This design was run with a modified .lib file in place of the original IHP SG13G2 PDK's. Gate delays, capacitances and power were changed (see the excerpt below), so these are not the results of the original IHP SG13G2. The PDK's .lef, .gds and wire RC files are unchanged.

### src/rtl/ram_arb_pkg.sv
// Shared constants and helpers for the dual-port round-robin RAM arbiter.
package ram_arb_pkg;
  localparam int MAX_NUM_REQ = 4;
  localparam int PTR_W       = 2;

  function automatic logic [PTR_W-1:0] onehot_to_idx(input logic [MAX_NUM_REQ-1:0] onehot);
    logic [PTR_W-1:0] idx;
    idx = {PTR_W{1'b0}};
    for (int i = 0; i < MAX_NUM_REQ; i++) begin
      idx = idx | (onehot[i] ? PTR_W'(i) : {PTR_W{1'b0}});
    end
    return idx;
  endfunction
endpackage

### src/rtl/rr_arbiter.sv
// Combinational round-robin grant: search starts at ptr_i and wraps.
module rr_arbiter import ram_arb_pkg::*; #(
  parameter int NUM_REQ = 2
) (
  input  logic [NUM_REQ-1:0] valid_i,
  input  logic [PTR_W-1:0]   ptr_i,
  output logic [NUM_REQ-1:0] grant_o,
  output logic [PTR_W-1:0]   next_ptr_o
);

  logic [NUM_REQ-1:0]     beaten_s;
  logic [MAX_NUM_REQ-1:0] grant_wide_s;
  logic [PTR_W-1:0]       grant_idx_s;

  // Distance of requester i past the pointer; smaller distance wins.
  function automatic int rank(input int i, input logic [PTR_W-1:0] ptr);
    int r;
    r = i - int'(ptr);
    return (r < 0) ? r + NUM_REQ : r;
  endfunction

  // Grant each valid requester that no closer valid requester beats.
  always_comb begin
    beaten_s = {NUM_REQ{1'b0}};
    grant_o  = {NUM_REQ{1'b0}};
    for (int i = 0; i < NUM_REQ; i++) begin
      for (int j = 0; j < NUM_REQ; j++) begin
        beaten_s[i] = beaten_s[i] | (valid_i[j] && (rank(j, ptr_i) < rank(i, ptr_i)));
      end
      grant_o[i] = valid_i[i] & ~beaten_s[i];
    end
  end

  assign grant_wide_s = MAX_NUM_REQ'(grant_o);
  assign grant_idx_s  = onehot_to_idx(grant_wide_s);

  // Pointer moves just past the winner, holds when nobody is granted.
  always_comb begin
    if (!(|grant_o)) begin
      next_ptr_o = ptr_i;
    end else if (grant_idx_s == PTR_W'(NUM_REQ - 1)) begin
      next_ptr_o = {PTR_W{1'b0}};
    end else begin
      next_ptr_o = grant_idx_s + PTR_W'(1);
    end
  end

endmodule

### src/rtl/ram_rr_arbiter.sv
// Multiplexes NUM_REQ write and NUM_REQ read requesters onto one RAM with
// independent round-robin arbitration and a one-cycle read response tag.
module ram_rr_arbiter import ram_arb_pkg::*; #(
  parameter int   NUM_REQ         = 2,
  parameter int   ADDR_WIDTH      = 9,
  parameter int   DATA_WIDTH      = 32,
  parameter int   MASK_WIDTH      = 1,
  parameter logic COLLISION_STALL = 1'b1
) (
  input  logic                          clk,
  input  logic                          rst_n,
  input  logic [NUM_REQ-1:0]            wr_req_valid,
  output logic [NUM_REQ-1:0]            wr_req_ready,
  input  logic [NUM_REQ*ADDR_WIDTH-1:0] wr_req_addr,
  input  logic [NUM_REQ*DATA_WIDTH-1:0] wr_req_data,
  input  logic [NUM_REQ*MASK_WIDTH-1:0] wr_req_mask,
  input  logic [NUM_REQ-1:0]            rd_req_valid,
  output logic [NUM_REQ-1:0]            rd_req_ready,
  input  logic [NUM_REQ*ADDR_WIDTH-1:0] rd_req_addr,
  output logic [NUM_REQ-1:0]            rd_rsp_valid,
  output logic [DATA_WIDTH-1:0]         rd_rsp_data,
  output logic                          ram_wr_en,
  output logic [MASK_WIDTH-1:0]         ram_wr_mask,
  output logic [ADDR_WIDTH-1:0]         ram_wr_addr,
  output logic [DATA_WIDTH-1:0]         ram_wr_data,
  output logic                          ram_rd_en,
  output logic [ADDR_WIDTH-1:0]         ram_rd_addr,
  input  logic [DATA_WIDTH-1:0]         ram_rd_data
);

  logic [PTR_W-1:0]      wr_ptr_q, wr_ptr_d, rd_ptr_q, rd_ptr_d;
  logic [NUM_REQ-1:0]    rsp_tag_q, rsp_tag_d;
  logic [NUM_REQ-1:0]    wr_grant_s, rd_grant_s, rd_elig_s;
  logic [ADDR_WIDTH-1:0] wr_addr_s, rd_addr_s;
  logic [DATA_WIDTH-1:0] wr_data_s;
  logic [MASK_WIDTH-1:0] wr_mask_s;

  rr_arbiter #(.NUM_REQ(NUM_REQ)) u_wr_arb (
    .valid_i    (wr_req_valid),
    .ptr_i      (wr_ptr_q),
    .grant_o    (wr_grant_s),
    .next_ptr_o (wr_ptr_d)
  );

  // Granted write slice, all-zero when no write wins.
  always_comb begin
    wr_addr_s = {ADDR_WIDTH{1'b0}};
    wr_data_s = {DATA_WIDTH{1'b0}};
    wr_mask_s = {MASK_WIDTH{1'b0}};
    for (int i = 0; i < NUM_REQ; i++) begin
      wr_addr_s = wr_addr_s | (wr_grant_s[i] ? wr_req_addr[i*ADDR_WIDTH +: ADDR_WIDTH] : {ADDR_WIDTH{1'b0}});
      wr_data_s = wr_data_s | (wr_grant_s[i] ? wr_req_data[i*DATA_WIDTH +: DATA_WIDTH] : {DATA_WIDTH{1'b0}});
      wr_mask_s = wr_mask_s | (wr_grant_s[i] ? wr_req_mask[i*MASK_WIDTH +: MASK_WIDTH] : {MASK_WIDTH{1'b0}});
    end
  end

  // A read aimed at this cycle's write address sits out, so it never sees stale data.
  always_comb begin
    rd_elig_s = {NUM_REQ{1'b0}};
    for (int i = 0; i < NUM_REQ; i++) begin
      rd_elig_s[i] = rd_req_valid[i] &
                     ~(COLLISION_STALL & (|wr_grant_s) &
                       (rd_req_addr[i*ADDR_WIDTH +: ADDR_WIDTH] == wr_addr_s));
    end
  end

  rr_arbiter #(.NUM_REQ(NUM_REQ)) u_rd_arb (
    .valid_i    (rd_elig_s),
    .ptr_i      (rd_ptr_q),
    .grant_o    (rd_grant_s),
    .next_ptr_o (rd_ptr_d)
  );

  // Granted read address, zero when idle.
  always_comb begin
    rd_addr_s = {ADDR_WIDTH{1'b0}};
    for (int i = 0; i < NUM_REQ; i++) begin
      rd_addr_s = rd_addr_s | (rd_grant_s[i] ? rd_req_addr[i*ADDR_WIDTH +: ADDR_WIDTH] : {ADDR_WIDTH{1'b0}});
    end
  end

  assign rsp_tag_d = rd_grant_s;

  // Pointers and response tag; the tag lines up with the RAM's read latency.
  always_ff @(posedge clk or negedge rst_n) begin
    if (!rst_n) begin
      wr_ptr_q  <= {PTR_W{1'b0}};
      rd_ptr_q  <= {PTR_W{1'b0}};
      rsp_tag_q <= {NUM_REQ{1'b0}};
    end else begin
      wr_ptr_q  <= wr_ptr_d;
      rd_ptr_q  <= rd_ptr_d;
      rsp_tag_q <= rsp_tag_d;
    end
  end

  assign wr_req_ready = wr_grant_s;
  assign rd_req_ready = rd_grant_s;
  assign ram_wr_en    = |wr_grant_s;
  assign ram_wr_addr  = wr_addr_s;
  assign ram_wr_data  = wr_data_s;
  assign ram_wr_mask  = wr_mask_s;
  assign ram_rd_en    = |rd_grant_s;
  assign ram_rd_addr  = rd_addr_s;
  assign rd_rsp_valid = rsp_tag_q;
  assign rd_rsp_data  = (|rsp_tag_q) ? ram_rd_data : {DATA_WIDTH{1'b0}};

endmodule

### config.mk
export PLATFORM = ihp-sg13g2
export DESIGN_NAME = ram_rr_arbiter
export DESIGN_NICKNAME = d
export VERILOG_FILES = /design/src/rtl/ram_arb_pkg.sv /design/src/rtl/rr_arbiter.sv /design/src/rtl/ram_rr_arbiter.sv
export SDC_FILE = /design/constraint.sdc
export NUM_CORES = 1
export LEC_CHECK = 0
export BUFFER_PORTS_ARGS = -buffer_cell sg13g2_buf_2
export CAP_MARGIN = 20
export CELL_PAD_IN_SITES_DETAIL_PLACEMENT = 1
export CELL_PAD_IN_SITES_GLOBAL_PLACEMENT = 1
export CORE_ASPECT_RATIO = 1.1
export CORE_UTILIZATION = 19
export CTS_CLUSTER_DIAMETER = 60
export CTS_CLUSTER_SIZE = 4
export DETAILED_ROUTE_END_ITERATION = 8
export GPL_TIMING_DRIVEN = 0
export HOLD_SLACK_MARGIN = 0.1
export LIB_FILES = /design/modified/sg13g2_stdcell_typ_1p20V_25C.lib
export PLACE_DENSITY_LB_ADDON = 0.1
export SYNTH_ARGS = -nofsm -noshare
export SYNTH_HDL_FRONTEND = slang
export SYNTH_HIERARCHICAL = 1
export SYNTH_SLANG_ARGS = --single-unit
### constraint.sdc
create_clock -name clk -period 2.68 [get_ports clk]
set_input_delay 0.134 -clock clk [delete_from_list [all_inputs] [get_ports clk]]
set_output_delay 0.134 -clock clk [all_outputs]
set_load 0.02 [all_outputs]
### ihp-sg13g2_excerpts/config.mk
# Excerpt of ihp-sg13g2/config.mk
# A value set with ?= is a default, which the design's own settings replace.
export DONT_USE_CELLS += \
sg13g2_lgcp_1 \
sg13g2_sighold \
sg13g2_slgcp_1 \
sg13g2_dfrbp_2
export CORE_MARGIN ?= 17.5
export PLACE_DENSITY ?= 0.65
export MIN_ROUTING_LAYER    ?= Metal2
export MAX_ROUTING_LAYER    ?= Metal5
### ihp-sg13g2_excerpts/tech.lef
# Excerpt of ihp-sg13g2/lef/sg13g2_tech.lef
LAYER Metal2
  TYPE ROUTING ;
  DIRECTION VERTICAL ;
  PITCH 0.48 ;
  WIDTH 0.20 ;
END Metal2
LAYER Metal3
  TYPE ROUTING ;
  DIRECTION HORIZONTAL ;
  PITCH 0.42 ;
  WIDTH 0.20 ;
END Metal3
LAYER Metal4
  TYPE ROUTING ;
  DIRECTION VERTICAL ;
  PITCH 0.48 ;
  WIDTH 0.20 ;
END Metal4
LAYER Metal5
  TYPE ROUTING ;
  DIRECTION HORIZONTAL ;
  PITCH 0.42 ;
  WIDTH 0.20 ;
END Metal5
# Excerpt of ihp-sg13g2/lef/sg13g2_stdcell.lef
SITE CoreSite
  CLASS CORE ;
  SIZE 0.48 BY 3.78 ;
END CoreSite
### ihp-sg13g2_excerpts/setRC.tcl
# Excerpt of ihp-sg13g2/setRC.tcl
# kohm/um and pF/um, for estimates until the routed wires are extracted.
set_layer_rc -layer Metal2 -resistance 2.53519E-03 -capacitance 1.69121E-04
set_layer_rc -layer Metal3 -resistance 1.54329E-03 -capacitance 1.82832E-04
set_layer_rc -layer Metal4 -resistance 6.31424E-04 -capacitance 1.66454E-04
set_layer_rc -layer Metal5 -resistance 6.84051E-04 -capacitance 8.57431E-05
set_wire_rc -signal -resistance 2.07259E-03 -capacitance 1.73072E-04
set_wire_rc -clock -resistance 2.48603E-03 -capacitance 1.44812E-04
### ihp-sg13g2_excerpts/modified/cells.lib
/* modified .lib: these are not the original PDK's values */
/* An excerpt, not the whole library; the values are the modified ones that the flow read. It holds,
   for a selection of cell families, the type with the most instances after synthesis of the first
   run. Some cells of the worst setup path after synthesis of the first run are included. Delay
   tables are given for some arcs of that path, cut to the rows and columns near its slews and
   loads. Where several tables fit an arc's edges, the slowest sets its delay; tables that set no
   delay on this path are left out. The other tables are samples, cut to their first index points.
   Everything else is left out. */
/* /design/modified/sg13g2_stdcell_typ_1p20V_25C.lib (modified) */
library (sg13g2_stdcell_typ_1p20V_25C) {
  delay_model : table_lookup;
  capacitive_load_unit (1,pf);
  leakage_power_unit : "1pW";
  time_unit : "1ns";
  voltage_unit : "1V";
  nom_voltage : 1.2;
  power_lut_template (POWER_7x7ds1) {
    variable_1 : input_transition_time;
    variable_2 : total_output_net_capacitance;
  }
  lu_table_template (TIMING_DELAY_7x7ds1) {
    variable_1 : input_net_transition;
    variable_2 : total_output_net_capacitance;
  }
  power_lut_template (passive_POWER_7x1ds1) {
    variable_1 : input_transition_time;
  }
  cell (sg13g2_a22oi_1) {
    area : 10.8486;
    cell_leakage_power : 338.831;
    pin (Y) {
      direction : "output";
      function : "!((A1*A2)+(B1*B2))";
      timing () {
        related_pin : "A1";
        timing_sense : negative_unate;
        timing_type : combinational;
        when : "(A2 * B1)";
        cell_rise (TIMING_DELAY_7x7ds1) {
          index_1 ("0.0186, 0.0966");
          index_2 ("0.001, 0.0234");
          values ( \
            "0.0324452, 0.11133", \
            "0.0492168, 0.131314" \
          );
        }
      }
      internal_power () {
        related_pin : "B2";
        rise_power (POWER_7x7ds1) {
          index_1 ("0.0186, 0.0966");
          index_2 ("0.001, 0.0234, 0.039");
          values ( \
            "0.00143665, 0.00157231, 0.00156577", \
            "0.00128964, 0.00144678, 0.00148032" \
          );
        }
      }
    }
    pin (A1) {
      direction : "input";
      capacitance : 0.00288636;
    }
    pin (A2) {
      direction : "input";
      capacitance : 0.00287899;
    }
    pin (B1) {
      direction : "input";
      capacitance : 0.00282522;
    }
    pin (B2) {
      direction : "input";
      capacitance : 0.00280431;
    }
  }
  cell (sg13g2_and3_1) {
    area : 12.7008;
    cell_leakage_power : 252.259;
    pin (X) {
      direction : "output";
      function : "(A*B*C)";
      timing () {
        related_pin : "A";
        timing_sense : positive_unate;
        timing_type : combinational;
        cell_rise (TIMING_DELAY_7x7ds1) {
          index_1 ("0.0186, 0.0966");
          index_2 ("0.001, 0.0234");
          values ( \
            "0.101587, 0.187024", \
            "0.137521, 0.223534" \
          );
        }
      }
    }
    pin (A) {
      direction : "input";
      capacitance : 0.00240893;
    }
    pin (B) {
      direction : "input";
      capacitance : 0.00238869;
    }
    pin (C) {
      direction : "input";
      capacitance : 0.00239636;
    }
  }
  cell (sg13g2_buf_1) {
    area : 7.2576;
    cell_leakage_power : 258.142;
    pin (X) {
      direction : "output";
      function : "A";
    }
    pin (A) {
      direction : "input";
      capacitance : 0.00291977;
    }
  }
  cell (sg13g2_buf_8) {
    area : 23.5872;
    pin (X) {
      direction : "output";
      function : "A";
      timing () {
        related_pin : "A";
        timing_sense : positive_unate;
        timing_type : combinational;
        cell_fall (TIMING_DELAY_7x7ds1) {
          index_1 ("0.0186, 0.0966, 0.174");
          index_2 ("0.001, 0.1872");
          values ( \
            "0.06178, 0.126012", \
            "0.098194, 0.163612", \
            "0.122438, 0.189977" \
          );
        }
      }
    }
    pin (A) {
      direction : "input";
      capacitance : 0.0110499;
    }
  }
  cell (sg13g2_dfrbpq_1) {
    area : 48.9888;
    cell_leakage_power : 719.828;
    pin (Q) {
      direction : "output";
      function : "IQ";
      timing () {
        related_pin : "CLK";
        timing_sense : non_unate;
        timing_type : rising_edge;
        cell_rise (TIMING_DELAY_7x7ds1) {
          index_1 ("0.0186, 0.0966, 0.174");
          index_2 ("0.001, 0.0234");
          values ( \
            "0.175069, 0.248143", \
            "0.217149, 0.290866", \
            "0.245898, 0.31948" \
          );
        }
      }
    }
    pin (CLK) {
      direction : "input";
      capacitance : 0.00360058;
      internal_power () {
        rise_power (passive_POWER_7x1ds1) {
          index_1 ("0.0186, 0.0966");
          values ( \
            "0.0102735, 0.00991427" \
          );
        }
      }
    }
    pin (D) {
      direction : "input";
      capacitance : 0.00184551;
    }
    pin (RESET_B) {
      direction : "input";
      capacitance : 0.00661266;
    }
    ff (IQ,IQN) {
      clear : "RESET_B'";
      clocked_on : "CLK";
      next_state : "D";
    }
  }
  cell (sg13g2_inv_1) {
    area : 5.4432;
    cell_leakage_power : 144.277;
    pin (Y) {
      direction : "output";
      function : "!(A)";
      timing () {
        related_pin : "A";
        timing_sense : negative_unate;
        timing_type : combinational;
        cell_rise (TIMING_DELAY_7x7ds1) {
          index_1 ("0.0186, 0.0966");
          index_2 ("0.001, 0.0234, 0.039");
          values ( \
            "0.0135727, 0.056032, 0.0845704", \
            "0.02629, 0.0840701, 0.113746" \
          );
        }
      }
    }
    pin (A) {
      direction : "input";
      capacitance : 0.00369901;
    }
  }
  cell (sg13g2_mux2_1) {
    area : 18.144;
    cell_leakage_power : 458.191;
    pin (X) {
      direction : "output";
      function : "(!S*A0)+(S*A1)";
      timing () {
        related_pin : "A0";
        timing_sense : positive_unate;
        timing_type : combinational;
        cell_rise (TIMING_DELAY_7x7ds1) {
          index_1 ("0.0186, 0.0966, 0.174");
          index_2 ("0.001, 0.0234");
          values ( \
            "0.080873, 0.153164", \
            "0.117227, 0.189858", \
            "0.141965, 0.215511" \
          );
        }
      }
    }
    pin (A0) {
      direction : "input";
      capacitance : 0.00266933;
    }
    pin (A1) {
      direction : "input";
      capacitance : 0.00276923;
    }
    pin (S) {
      direction : "input";
      capacitance : 0.0048483;
    }
  }
  cell (sg13g2_nand4_1) {
    area : 10.8864;
    cell_leakage_power : 110.802;
    pin (Y) {
      direction : "output";
      function : "!(A*B*C*D)";
      timing () {
        related_pin : "D";
        timing_sense : negative_unate;
        timing_type : combinational;
        cell_fall (TIMING_DELAY_7x7ds1) {
          index_1 ("0.0186, 0.0966");
          index_2 ("0.001, 0.0234, 0.039");
          values ( \
            "0.0821267, 0.258281, 0.379605", \
            "0.107706, 0.287085, 0.408766" \
          );
        }
      }
    }
    pin (A) {
      direction : "input";
      capacitance : 0.00350266;
    }
    pin (B) {
      direction : "input";
      capacitance : 0.00367261;
    }
    pin (C) {
      direction : "input";
      capacitance : 0.00369547;
    }
    pin (D) {
      direction : "input";
      capacitance : 0.00365919;
    }
  }
  cell (sg13g2_nor2b_1) {
    area : 9.072;
    cell_leakage_power : 254.003;
    pin (Y) {
      direction : "output";
      function : "!(A+!B_N)";
      timing () {
        related_pin : "A";
        timing_sense : negative_unate;
        timing_type : combinational;
        cell_fall (TIMING_DELAY_7x7ds1) {
          index_1 ("0.0186, 0.0966");
          index_2 ("0.001, 0.0234");
          values ( \
            "0.0170546, 0.0574958", \
            "0.0336018, 0.0934346" \
          );
        }
      }
      internal_power () {
        related_pin : "B_N";
        rise_power (POWER_7x7ds1) {
          index_1 ("0.0186, 0.0966, 0.174");
          index_2 ("0.001, 0.0234");
          values ( \
            "0.00406023, 0.00421588", \
            "0.00396752, 0.00416674", \
            "0.00393649, 0.00411947" \
          );
        }
      }
    }
    pin (A) {
      direction : "input";
      capacitance : 0.00277731;
    }
    pin (B_N) {
      direction : "input";
      capacitance : 0.00215263;
    }
  }
  cell (sg13g2_o21ai_1) {
    area : 9.072;
    cell_leakage_power : 178.562;
    pin (Y) {
      direction : "output";
      function : "!((A1+A2)*B1)";
      timing () {
        related_pin : "A1";
        timing_sense : negative_unate;
        timing_type : combinational;
        cell_rise (TIMING_DELAY_7x7ds1) {
          index_1 ("0.0186, 0.0966, 0.174");
          index_2 ("0.001, 0.0234");
          values ( \
            "0.0621626, 0.207973", \
            "0.0886739, 0.23811", \
            "0.105912, 0.263901" \
          );
        }
      }
    }
    pin (A1) {
      direction : "input";
      capacitance : 0.00380985;
    }
    pin (A2) {
      direction : "input";
      capacitance : 0.00377488;
    }
    pin (B1) {
      direction : "input";
      capacitance : 0.00362688;
    }
  }
  cell (sg13g2_or2_1) {
    area : 9.072;
    cell_leakage_power : 175.789;
    pin (X) {
      direction : "output";
      function : "(A+B)";
      timing () {
        related_pin : "A";
        timing_sense : positive_unate;
        timing_type : combinational;
        cell_rise (TIMING_DELAY_7x7ds1) {
          index_1 ("0.0966, 0.174, 0.3294");
          index_2 ("0.001, 0.0234, 0.039");
          values ( \
            "0.0841774, 0.144025, 0.183163", \
            "0.105747, 0.166378, 0.205478", \
            "0.136969, 0.199306, 0.238314" \
          );
        }
      }
    }
    pin (A) {
      direction : "input";
      capacitance : 0.00261688;
    }
    pin (B) {
      direction : "input";
      capacitance : 0.00243495;
    }
  }
  cell (sg13g2_xor2_1) {
    area : 14.5152;
    cell_leakage_power : 340.063;
    pin (X) {
      direction : "output";
      function : "(A^B)";
      timing () {
        related_pin : "B";
        timing_sense : positive_unate;
        timing_type : combinational;
        when : "!A";
        cell_rise (TIMING_DELAY_7x7ds1) {
          index_1 ("0.0186, 0.0966");
          index_2 ("0.001, 0.0234, 0.039");
          values ( \
            "0.0658757, 0.178945, 0.257151", \
            "0.0934349, 0.208416, 0.287284" \
          );
        }
      }
    }
    pin (A) {
      direction : "input";
      capacitance : 0.00580272;
    }
    pin (B) {
      direction : "input";
      capacitance : 0.00518697;
    }
  }
}
Results with the modified .lib:
Use of the excerpt's cells after synthesis of the first run
Instances and area: a22oi_1 (number 53, total area 575.0 µm²); inv_1 (number 51, total area 277.6 µm²); nor2b_1 (number 34, total area 308.4 µm²); xor2_1 (number 16, total area 232.2 µm²); buf_1 (number 10, total area 72.6 µm²); dfrbpq_1 (number 6, total area 293.9 µm²); nand4_1 (number 4, total area 43.5 µm²); buf_8 (number 2, total area 47.2 µm²); mux2_1 (number 2, total area 36.3 µm²); and3_1 (number 2, total area 25.4 µm²); o21ai_1 (number 2, total area 18.1 µm²); or2_1 (number 2, total area 18.1 µm²); types not in the excerpt (9) (number 24, total area 226.8 µm²); total (number 208, total area 2175.3 µm²).

Slew, load and delay along the worst setup path after synthesis of the first run
OpenSTA, ideal clock, no wires.

Path type: reg2out. Launch clock arrival: 0.0000 ns.

Arc by arc: dfrbpq_1 (pins CLK -> Q, transitions rise -> rise, input slew 0.0000 ns, load capacitance 0.0103 pF, arc delay 0.1952 ns); nor2b_2 (pins B_N -> Y, transitions rise -> rise, input slew 0.0590 ns, load capacitance 0.0069 pF, arc delay 0.0902 ns); a21oi_1 (pins A2 -> Y, transitions rise -> fall, input slew 0.0399 ns, load capacitance 0.0338 pF, arc delay 0.1146 ns); buf_8 (pins A -> X, transitions fall -> fall, input slew 0.1241 ns, load capacitance 0.0291 pF, arc delay 0.1168 ns); a22oi_1 (pins A1 -> Y, transitions fall -> rise, input slew 0.0296 ns, load capacitance 0.0143 pF, arc delay 0.0819 ns); xor2_1 (pins B -> X, transitions rise -> rise, input slew 0.0937 ns, load capacitance 0.0038 pF, arc delay 0.1068 ns); nand4_1 (pins D -> Y, transitions rise -> fall, input slew 0.0525 ns, load capacitance 0.0029 pF, arc delay 0.1082 ns); nor3_1 (pins B -> Y, transitions fall -> rise, input slew 0.0742 ns, load capacitance 0.0028 pF, arc delay 0.0826 ns); nor2b_1 (pins A -> Y, transitions rise -> fall, input slew 0.0652 ns, load capacitance 0.0127 pF, arc delay 0.0541 ns); a21oi_1 (pins A1 -> Y, transitions fall -> rise, input slew 0.0420 ns, load capacitance 0.0503 pF, arc delay 0.2063 ns); or2_1 (pins A -> X, transitions rise -> rise, input slew 0.2610 ns, load capacitance 0.0200 pF, arc delay 0.1755 ns).

Arrival: 1.3321 ns. Data required time: 2.5460 ns. Path slack: 1.2139 ns.

Results with the modified .lib:
==> results of run 1 <==
## synthesized netlist by cell type, drive strengths merged
| cell | number |
|---|---|
| a21o | 2 |
| and3 | 2 |
| nand4 | 4 |
| xor2 | 16 |
| dfrbpq | 6 |
| mux2 | 2 |
| nor3 | 4 |
| nand2b | 4 |
| nor2b | 36 |
| or2 | 2 |
| buf | 13 |
| inv | 55 |
| nor2 | 1 |
| a22oi | 53 |
| a21oi | 6 |
| o21ai | 2 |
## metrics by stage
step	cell area [um^2]	utilization	cells	setup slack, ps
final	4431	0.3972	458	721.0
after global routing	4431	0.3972	458	498.6
after floorplan	2177	-	208	1214
after global placement	4264	0.3822	438	1036
after CTS	4431	0.3972	458	690.1
after detailed placement	4387	0.3933	455	878.4
## worst paths after layout
path                       cells past startpoint  slack (ps)            start               to
max                                           14         720      wr_ptr_q[0]   ram_rd_addr[6]
min                                            3         170  wr_req_valid[0]      wr_ptr_q[0]
max reg2reg                                   11        1130      wr_ptr_q[0]  rd_rsp_valid[0]
min reg2reg                                    2         350      rd_ptr_q[0]      rd_ptr_q[0]
max in group asynchronous                      1        2420            rst_n      wr_ptr_q[0]
min in group asynchronous                      1         240            rst_n  rd_rsp_valid[1]
## placed cells by master, fill, tap and decap left out, types with 4 or more instances in the layout
| cell type | n |
|---|---|
| nand4_1 | 4 |
| a21oi_1 | 6 |
| buf_2 | 231 |
| nand2b_1 | 4 |
| dfrbpq_1 | 6 |
| nor2b_1 | 34 |
| inv_1 | 51 |
| a22oi_1 | 53 |
| xor2_1 | 16 |
| buf_1 | 27 |
| nor3_1 | 4 |
## layer usage
layer   GRT usage  wire length (um)  up-vias
Metal1          -                 -     1198
Metal2     0.2139              7145     1004
Metal3     0.1301              5578       26
Metal4   0.001872               251        0
Metal5          0                 0        -
## power by group through the flow
stage / Clock [W] / Combinational (W) / Sequential, W
after floorplan: 0 / 0.000185 / 0.000124
after global placement: 0 / 0.000349 / 0.000123
after detailed placement: 0 / 0.000366 / 0.000124
after CTS: 0.0000542 / 0.000368 / 0.000123
after global routing: 0.0000574 / 0.000401 / 0.000124
final: 0.0000531 / 0.000362 / 0.000123
## kinds of logic after synthesis
family                    Yosys count  synth area share
and+or+nand+nor                    53            0.2302
muxes                               2           0.01668
buffers and inverters              68            0.2019
xor gates and xnor gates           16            0.1068
DFF                                 6            0.1351
AOI/OAI and AO/OA                  63            0.3094
## critical path: cells and delay by family, from the launching register on
| kind | cells | cell delay [ps] |
|---|---|---|
| buffers and inverters | 5 | 560 |
| AND/OR/NAND/NOR | 4 | 390 |
| AO/OA/AOI/OAI | 4 | 350 |
| flip-flops | 1 | 230 |
| XOR/XNOR | 1 | 120 |
## state kept, by name, indices dropped and copies added, names as in the netlist
register      flops
rd_ptr_q          2
wr_ptr_q          2
rd_rsp_valid      2
## area by class of cell
class	count	area [um^2]
buffer	13	128.8
clock buffer	3	43.55
fill	923	6724
inverter	55	310.3
multi-input combinational	134	1444
sequential	6	293.9
timing repair buffer	247	2210
==> results.sh, run 1 <==
export IMPL_hold_viol_final=0
export IMPL_viasPerCell=4.865
export IMPL_initial_utilization=0.1952
export IMPL_ctsResizeCount=0
export IMPL_die_y_um=147.3
export IMPL_avgSynthCellArea_um2=10.47
export IMPL_cts_hold_buf=0
export IMPL_relSlewSlack=0.9251
export IMPL_syn_inst=208
export IMPL_yosys_area_top_type_share=0.2643
export IMPL_io_pins=231
export IMPL_fin_skew_ps=0.4470
export IMPL_cts_made_buffers=3
export IMPL_cts_setup_buffers=0
export IMPL_critPathCaptureType="output port"
export IMPL_synthTopCellsByArea="a22oi_1 (26%), nor2b_1 (14%), dfrbpq_1 (14%), inv_1 (13%), xor2_1 (11%)"
export IMPL_tns_ps=0
export IMPL_max_cap_violations=0
export IMPL_pwr_share_clk=0.099
export IMPL_rows=29
export IMPL_drv_slew=0
export IMPL_layout_drive_gt1_share=0.5284
export IMPL_drt_iter0_drc=107
export IMPL_period_share=0.7310
export IMPL_p_int_w=0.0002796
export IMPL_synth_cell_types=21
export IMPL_p_leak_nw=581.8
export IMPL_taps=0
export IMPL_switchingPower_w=0.0002579
export IMPL_root_buffer="buf_4"
export IMPL_grt_max_degree=9
export IMPL_routed_wl_um=12980
export IMPL_seq_power_share=0.228
export IMPL_finalPower_w=0.0005380
export IMPL_grt_pass1_vias=2461
export IMPL_portBuffers=230
export IMPL_fmax_ghz=0.5105
export IMPL_synth_top_area_cell="a22oi_1"
export IMPL_grt_pass1_wl_um=18790
export IMPL_ir_worst_vdd_uv=680.1
export IMPL_clk_pin_slew_ps=30
export IMPL_ys_warn_count=5
export IMPL_routabilityCongestion=0.5920
export IMPL_cp_required_ps=2550
export IMPL_power_density_mw_per_mm2=121.4
export IMPL_clock_path_buffers=2
export IMPL_cpMaxStageDelayCell="dfrbpq_1"
export IMPL_antenna_left=0
export IMPL_cp_start_kind="flip-flop"
export IMPL_path_max_fanout=8
export IMPL_firstDrtPassIters=4
export IMPL_ys_ff_latch=6
export IMPL_clock_sinks=6
export IMPL_fanout_violations=0
export IMPL_layout_min_cycle_time_ps=1959
export IMPL_diodes=0
export IMPL_hp_class="input port to flip-flop"
export IMPL_nNetsFinal=600
export IMPL_arrival_ps=1820
export IMPL_hpwl_um=11770
export IMPL_rsz0062_at_grt="false"
export IMPL_p_comb_frac=0.673
export IMPL_clk_latency_ps=160
export IMPL_overflow=0
export IMPL_antenna_found_initial=0
export IMPL_cts_htree_levels=1
export IMPL_cts_tree="built"
export IMPL_swShare=0.4793
export IMPL_core_area_mm2=0.01115
export IMPL_worstPathCellList="nor2b_2, a21oi_1, buf_8, buf_1, a22oi_1, xor2_1, nand4_1, nor3_1, nor2b_1, a21oi_1, buf_1, a22oi_1, inv_1, buf_2"
export IMPL_grtUsageTotal=0.08356
export IMPL_slowest_delay_ps=230
export IMPL_syn_cell_area_mm2=0.002177
export IMPL_drcViolationCount=0
export IMPL_whs_ps=168.7
export IMPL_seq_area_frac_synth=0.1351
export IMPL_dieArea_mm2=0.02019
export IMPL_setup_viol=0
export IMPL_wl_per_cell_um=28.33
export IMPL_tightest_slew_ps=187.7
export IMPL_outcome="finished, final reports clean"
export IMPL_syn_num_nets=348
export IMPL_die_width_um=137.1
export IMPL_synthToLayoutAreaGrowth_pct=103.5
export IMPL_path_class="flip-flop to output port"
export IMPL_route_vias_total=2228
No activity file was read; power rests on OpenSTA's default activity.
==> run 2: changes to the inputs <==
--- a/config.mk
+++ b/config.mk
@@ -5,12 +5,13 @@
 export SDC_FILE = /design/constraint.sdc
 export NUM_CORES = 1
 export LEC_CHECK = 0
+export ABC_AREA = 1
 export BUFFER_PORTS_ARGS = -buffer_cell sg13g2_buf_2
 export CAP_MARGIN = 20
 export CELL_PAD_IN_SITES_DETAIL_PLACEMENT = 1
 export CELL_PAD_IN_SITES_GLOBAL_PLACEMENT = 1
 export CORE_ASPECT_RATIO = 1.1
-export CORE_UTILIZATION = 19
+export CORE_UTILIZATION = 18
 export CTS_CLUSTER_DIAMETER = 60
 export CTS_CLUSTER_SIZE = 4
 export DETAILED_ROUTE_END_ITERATION = 8
==> constraint.sdc (replaced) <==
create_clock -name clk -period 1.9 [get_ports clk]
set_input_delay 0.095 -clock clk [delete_from_list [all_inputs] [get_ports clk]]
set_output_delay 0.095 -clock clk [all_outputs]
set_load 0.02 [all_outputs]
Results with the modified .lib:
==> results.sh, run 2 <==
export IMPL_crit_reg2reg_launch="wr_ptr_q[0]"
export IMPL_antenna_found_initial=0
export IMPL_ir_worst_vdd_uv=1297
export IMPL_cpMaxStageDelayCell="dfrbpq_2"
export IMPL_viasPerCell=4.730
export IMPL_ys_warn_count=5
export IMPL_final_cell_mix="buf_2 (236), inv_1 (71), a22oi_1 (52)"
export IMPL_yosysMostFrequentCell="inv_1"
export IMPL_critPathMostFrequentCell="a21oi_2"
export IMPL_crit_family="buffers and inverters"
export IMPL_period_share=0.9149
export IMPL_seq_power_share=0.223
export IMPL_hold_viol_final=0
export IMPL_cp_start_kind="flip-flop"
export IMPL_path_buf_inv=8
export IMPL_min_from="rd_req_valid[1]"
export IMPL_holdPathEnd="rd_ptr_q[1]"
export IMPL_cp_required_ps=1800
export IMPL_synth_mux_area_frac=0
export IMPL_synthTopCellsByArea="a22oi_1 (24%), inv_1 (17%), nor2b_1 (14%), dfrbpq_1 (13%), nand2_1 (5.6%)"
export IMPL_tightest_slew_ps=159.0
export IMPL_grtUsageTotal=0.07978
export IMPL_nNetsFinal=645
export IMPL_synth_ff_type="dfrbpq_1"
export IMPL_grt_pass1_wl_um=19920
export IMPL_p_leak_nw=671.0
export IMPL_overflow=0
export IMPL_clock_path_buffers=2
export IMPL_slowest_delay_ps=220
export IMPL_grt_pass1_vias=2627
export IMPL_path_max_fanout=8
export IMPL_hpwl_um=12550
export IMPL_portBuffers=230
export IMPL_clk_pin_slew_ps=30
export IMPL_route_vias_total=2379
export IMPL_syn_inst=246
export IMPL_taps=0
export IMPL_fanout_violations=0
export IMPL_clk_latency_ps=160
export IMPL_worstPathCellList="inv_2, nor2_1, a21oi_2, buf_8, buf_4, a22oi_1, xnor2_1, nand2_1, nor3_2, a21oi_2, inv_2, nor2_2, a21oi_2, buf_8, nor2_2, buf_2, a22oi_1, inv_1, buf_2"
export IMPL_grt_max_degree=9
export IMPL_path_class="flip-flop to output port"
export IMPL_synth_cell_types=16
export IMPL_dieArea_mm2=0.02209
export IMPL_setup_viol=0
export IMPL_layoutNonFillerInstCount=503
export IMPL_seq_area_frac_synth=0.1267
export IMPL_synthSimpleGateAreaFrac=0.2713
export IMPL_yosys_area_top_type_share=0.2431
export IMPL_ys_ff_latch=6
export IMPL_swShare=0.4835
export IMPL_wl_per_cell_um=27.37
export IMPL_layout_min_cycle_time_ps=1738
export IMPL_layout_drive_gt1_share=0.5169
export IMPL_rsz0062_at_grt="true"
export IMPL_die_y_um=154.1
export IMPL_p_int_w=0.0003939
export IMPL_synth_xor_area_frac=0.05630
export IMPL_cts_made_buffers=3
export IMPL_cts_htree_levels=1
export IMPL_pwr_share_clk=0.100
export IMPL_core_area_mm2=0.01266
export IMPL_io_pins=231
export IMPL_fmax_ghz=0.5753
export IMPL_avgSynthCellArea_um2=9.441
export IMPL_firstDrtPassIters=4
export IMPL_dpl_cell_count=493
export IMPL_diodes=0
export IMPL_root_buffer="buf_4"
export IMPL_hold_depth=4
export IMPL_fin_skew_ps=0.9395
export IMPL_die_width_um=143.3
export IMPL_cts_tree="built"
export IMPL_power_density_mw_per_mm2=161.6
export IMPL_initial_utilization=0.1835
export IMPL_synth_top_area_cell="a22oi_1"
export IMPL_critPathCaptureType="output port"
export IMPL_syn_num_nets=386
export IMPL_r2r_slack_ps=390
export IMPL_synthTopCellsByCount="inv_1 (71), a22oi_1 (52), nor2b_1 (35), nand2_1 (18), a21oi_1 (14)"
export IMPL_synthToLayoutAreaGrowth_pct=103.5
export IMPL_r2r_end="rd_rsp_valid[1]"
export IMPL_synth_comb_area_leader="compound AO/OA/AOI/OAI gates"
export IMPL_synth_compound_area_frac=0.3104
export IMPL_routabilityCongestion=0.5493
export IMPL_drcViolationCount=0
export IMPL_arrival_ps=1640
export IMPL_switchingPower_w=0.0003694
export IMPL_antenna_left=0
export IMPL_syn_cell_area_mm2=0.002322
export IMPL_r2r_cells=17
export IMPL_rows=31
export IMPL_routed_wl_um=13770
export IMPL_p_comb_frac=0.677
export IMPL_final_common_cell="buf_2"
export IMPL_clock_sinks=6
export IMPL_drv_slew=0
export IMPL_max_cap_violations=0
export IMPL_outcome="finished, final reports clean"
export IMPL_hp_class="input port to flip-flop"
export IMPL_drt_iter0_drc=79
export IMPL_whs_ps=109.4
export IMPL_relSlewSlack=0.9366
-- run 2: power groups by stage --
stage	clock network (W)	registers, W	logic, W
finish	0.0000761	0.000171	0.000517
global route	0.0000820	0.000171	0.000575
CTS	0.0000763	0.000170	0.000518
detailed placement	0	0.000171	0.000510
global placement	0	0.000171	0.000488
floorplan	0	0.000173	0.000256
-- run 2: logic make-up after synthesis --
group                     after synthesis
and+or+nand+nor                        75
DFF                                     6
AOI/OAI and AO/OA                      68
buffers and inverters                  88
xor gates and xnor gates                9
-- run 2: layout make-up --
class	count	area (um^2)
Buffer	13	130.6
Clock buffer	3	43.55
Inverter	75	415.5
Multi-Input combinational cell	152	1508
Timing Repair Buffer	254	2333
Fill cell	1081	7929
Sequential cell	6	295.7
-- run 2: worst reg2reg max path, stage delays in order (launching register included) --
cell and delay (ps):
dfrbpq_2 220, inv_2 20, nor2_1 50, a21oi_2 70, buf_8 90, buf_4 100, a22oi_1 90, xnor2_1 110
nand2_1 80, nor3_2 100, a21oi_2 60, inv_2 30, nor2_2 20, a21oi_2 60, buf_8 90, nor2_2 40
buf_2 90, buf_1 70
-- run 2: worst max-delay path by stage --
stage                     start  slack [ps]         endpoint  cells past startpoint
floorplan           wr_ptr_q[0]         320  rd_rsp_valid[1]                     12
global placement    wr_ptr_q[0]          80   ram_rd_addr[1]                     15
detailed placement  wr_ptr_q[0]        -370   ram_rd_addr[1]                     19
CTS                 wr_ptr_q[0]           9   ram_rd_addr[1]                     20
global route        wr_ptr_q[0]         -20        ram_rd_en                     19
finish              wr_ptr_q[0]         160   ram_rd_addr[8]                     19
-- run 2: stage by stage --
stage | setup slack [ps] | area [um^2] | TNS (ps) | util | total power [W]
floorplan | 316.7 | 2322 | 0 | - | 0.0004291
global placement | 82.46 | 4409 | 0 | 0.3484 | 0.0006594
detailed placement | -371.6 | 4532 | -4011 | 0.3581 | 0.0006808
CTS | 8.991 | 4648 | 0 | 0.3673 | 0.0007640
global route | -18.76 | 4727 | -61.44 | 0.3735 | 0.0008280
finish | 161.7 | 4727 | 0 | 0.3735 | 0.0007640
-- run 2: routing by layer --
| layer | part of all wire | up-vias | GRT usage | wire length, um |
|---|---|---|---|---|
| Metal4 | 0.0094 | 0 | 0 | 129 |
| Metal5 | 0 | - | 0 | 0 |
| Metal3 | 0.45 | 17 | 0.1293 | 6209 |
| Metal1 | - | 1303 | - | - |
| Metal2 | 0.54 | 1059 | 0.1960 | 7426 |
-- run 2: timing repair --
item / CTS / global route
hold endpoints to repair: 1 / 0
setup endpoints to repair: 15 / 12
resized for setup: 10 / 10
pin swaps: 2 / 8
hold buffers: 2 / 0
setup buffers: 1 / 5
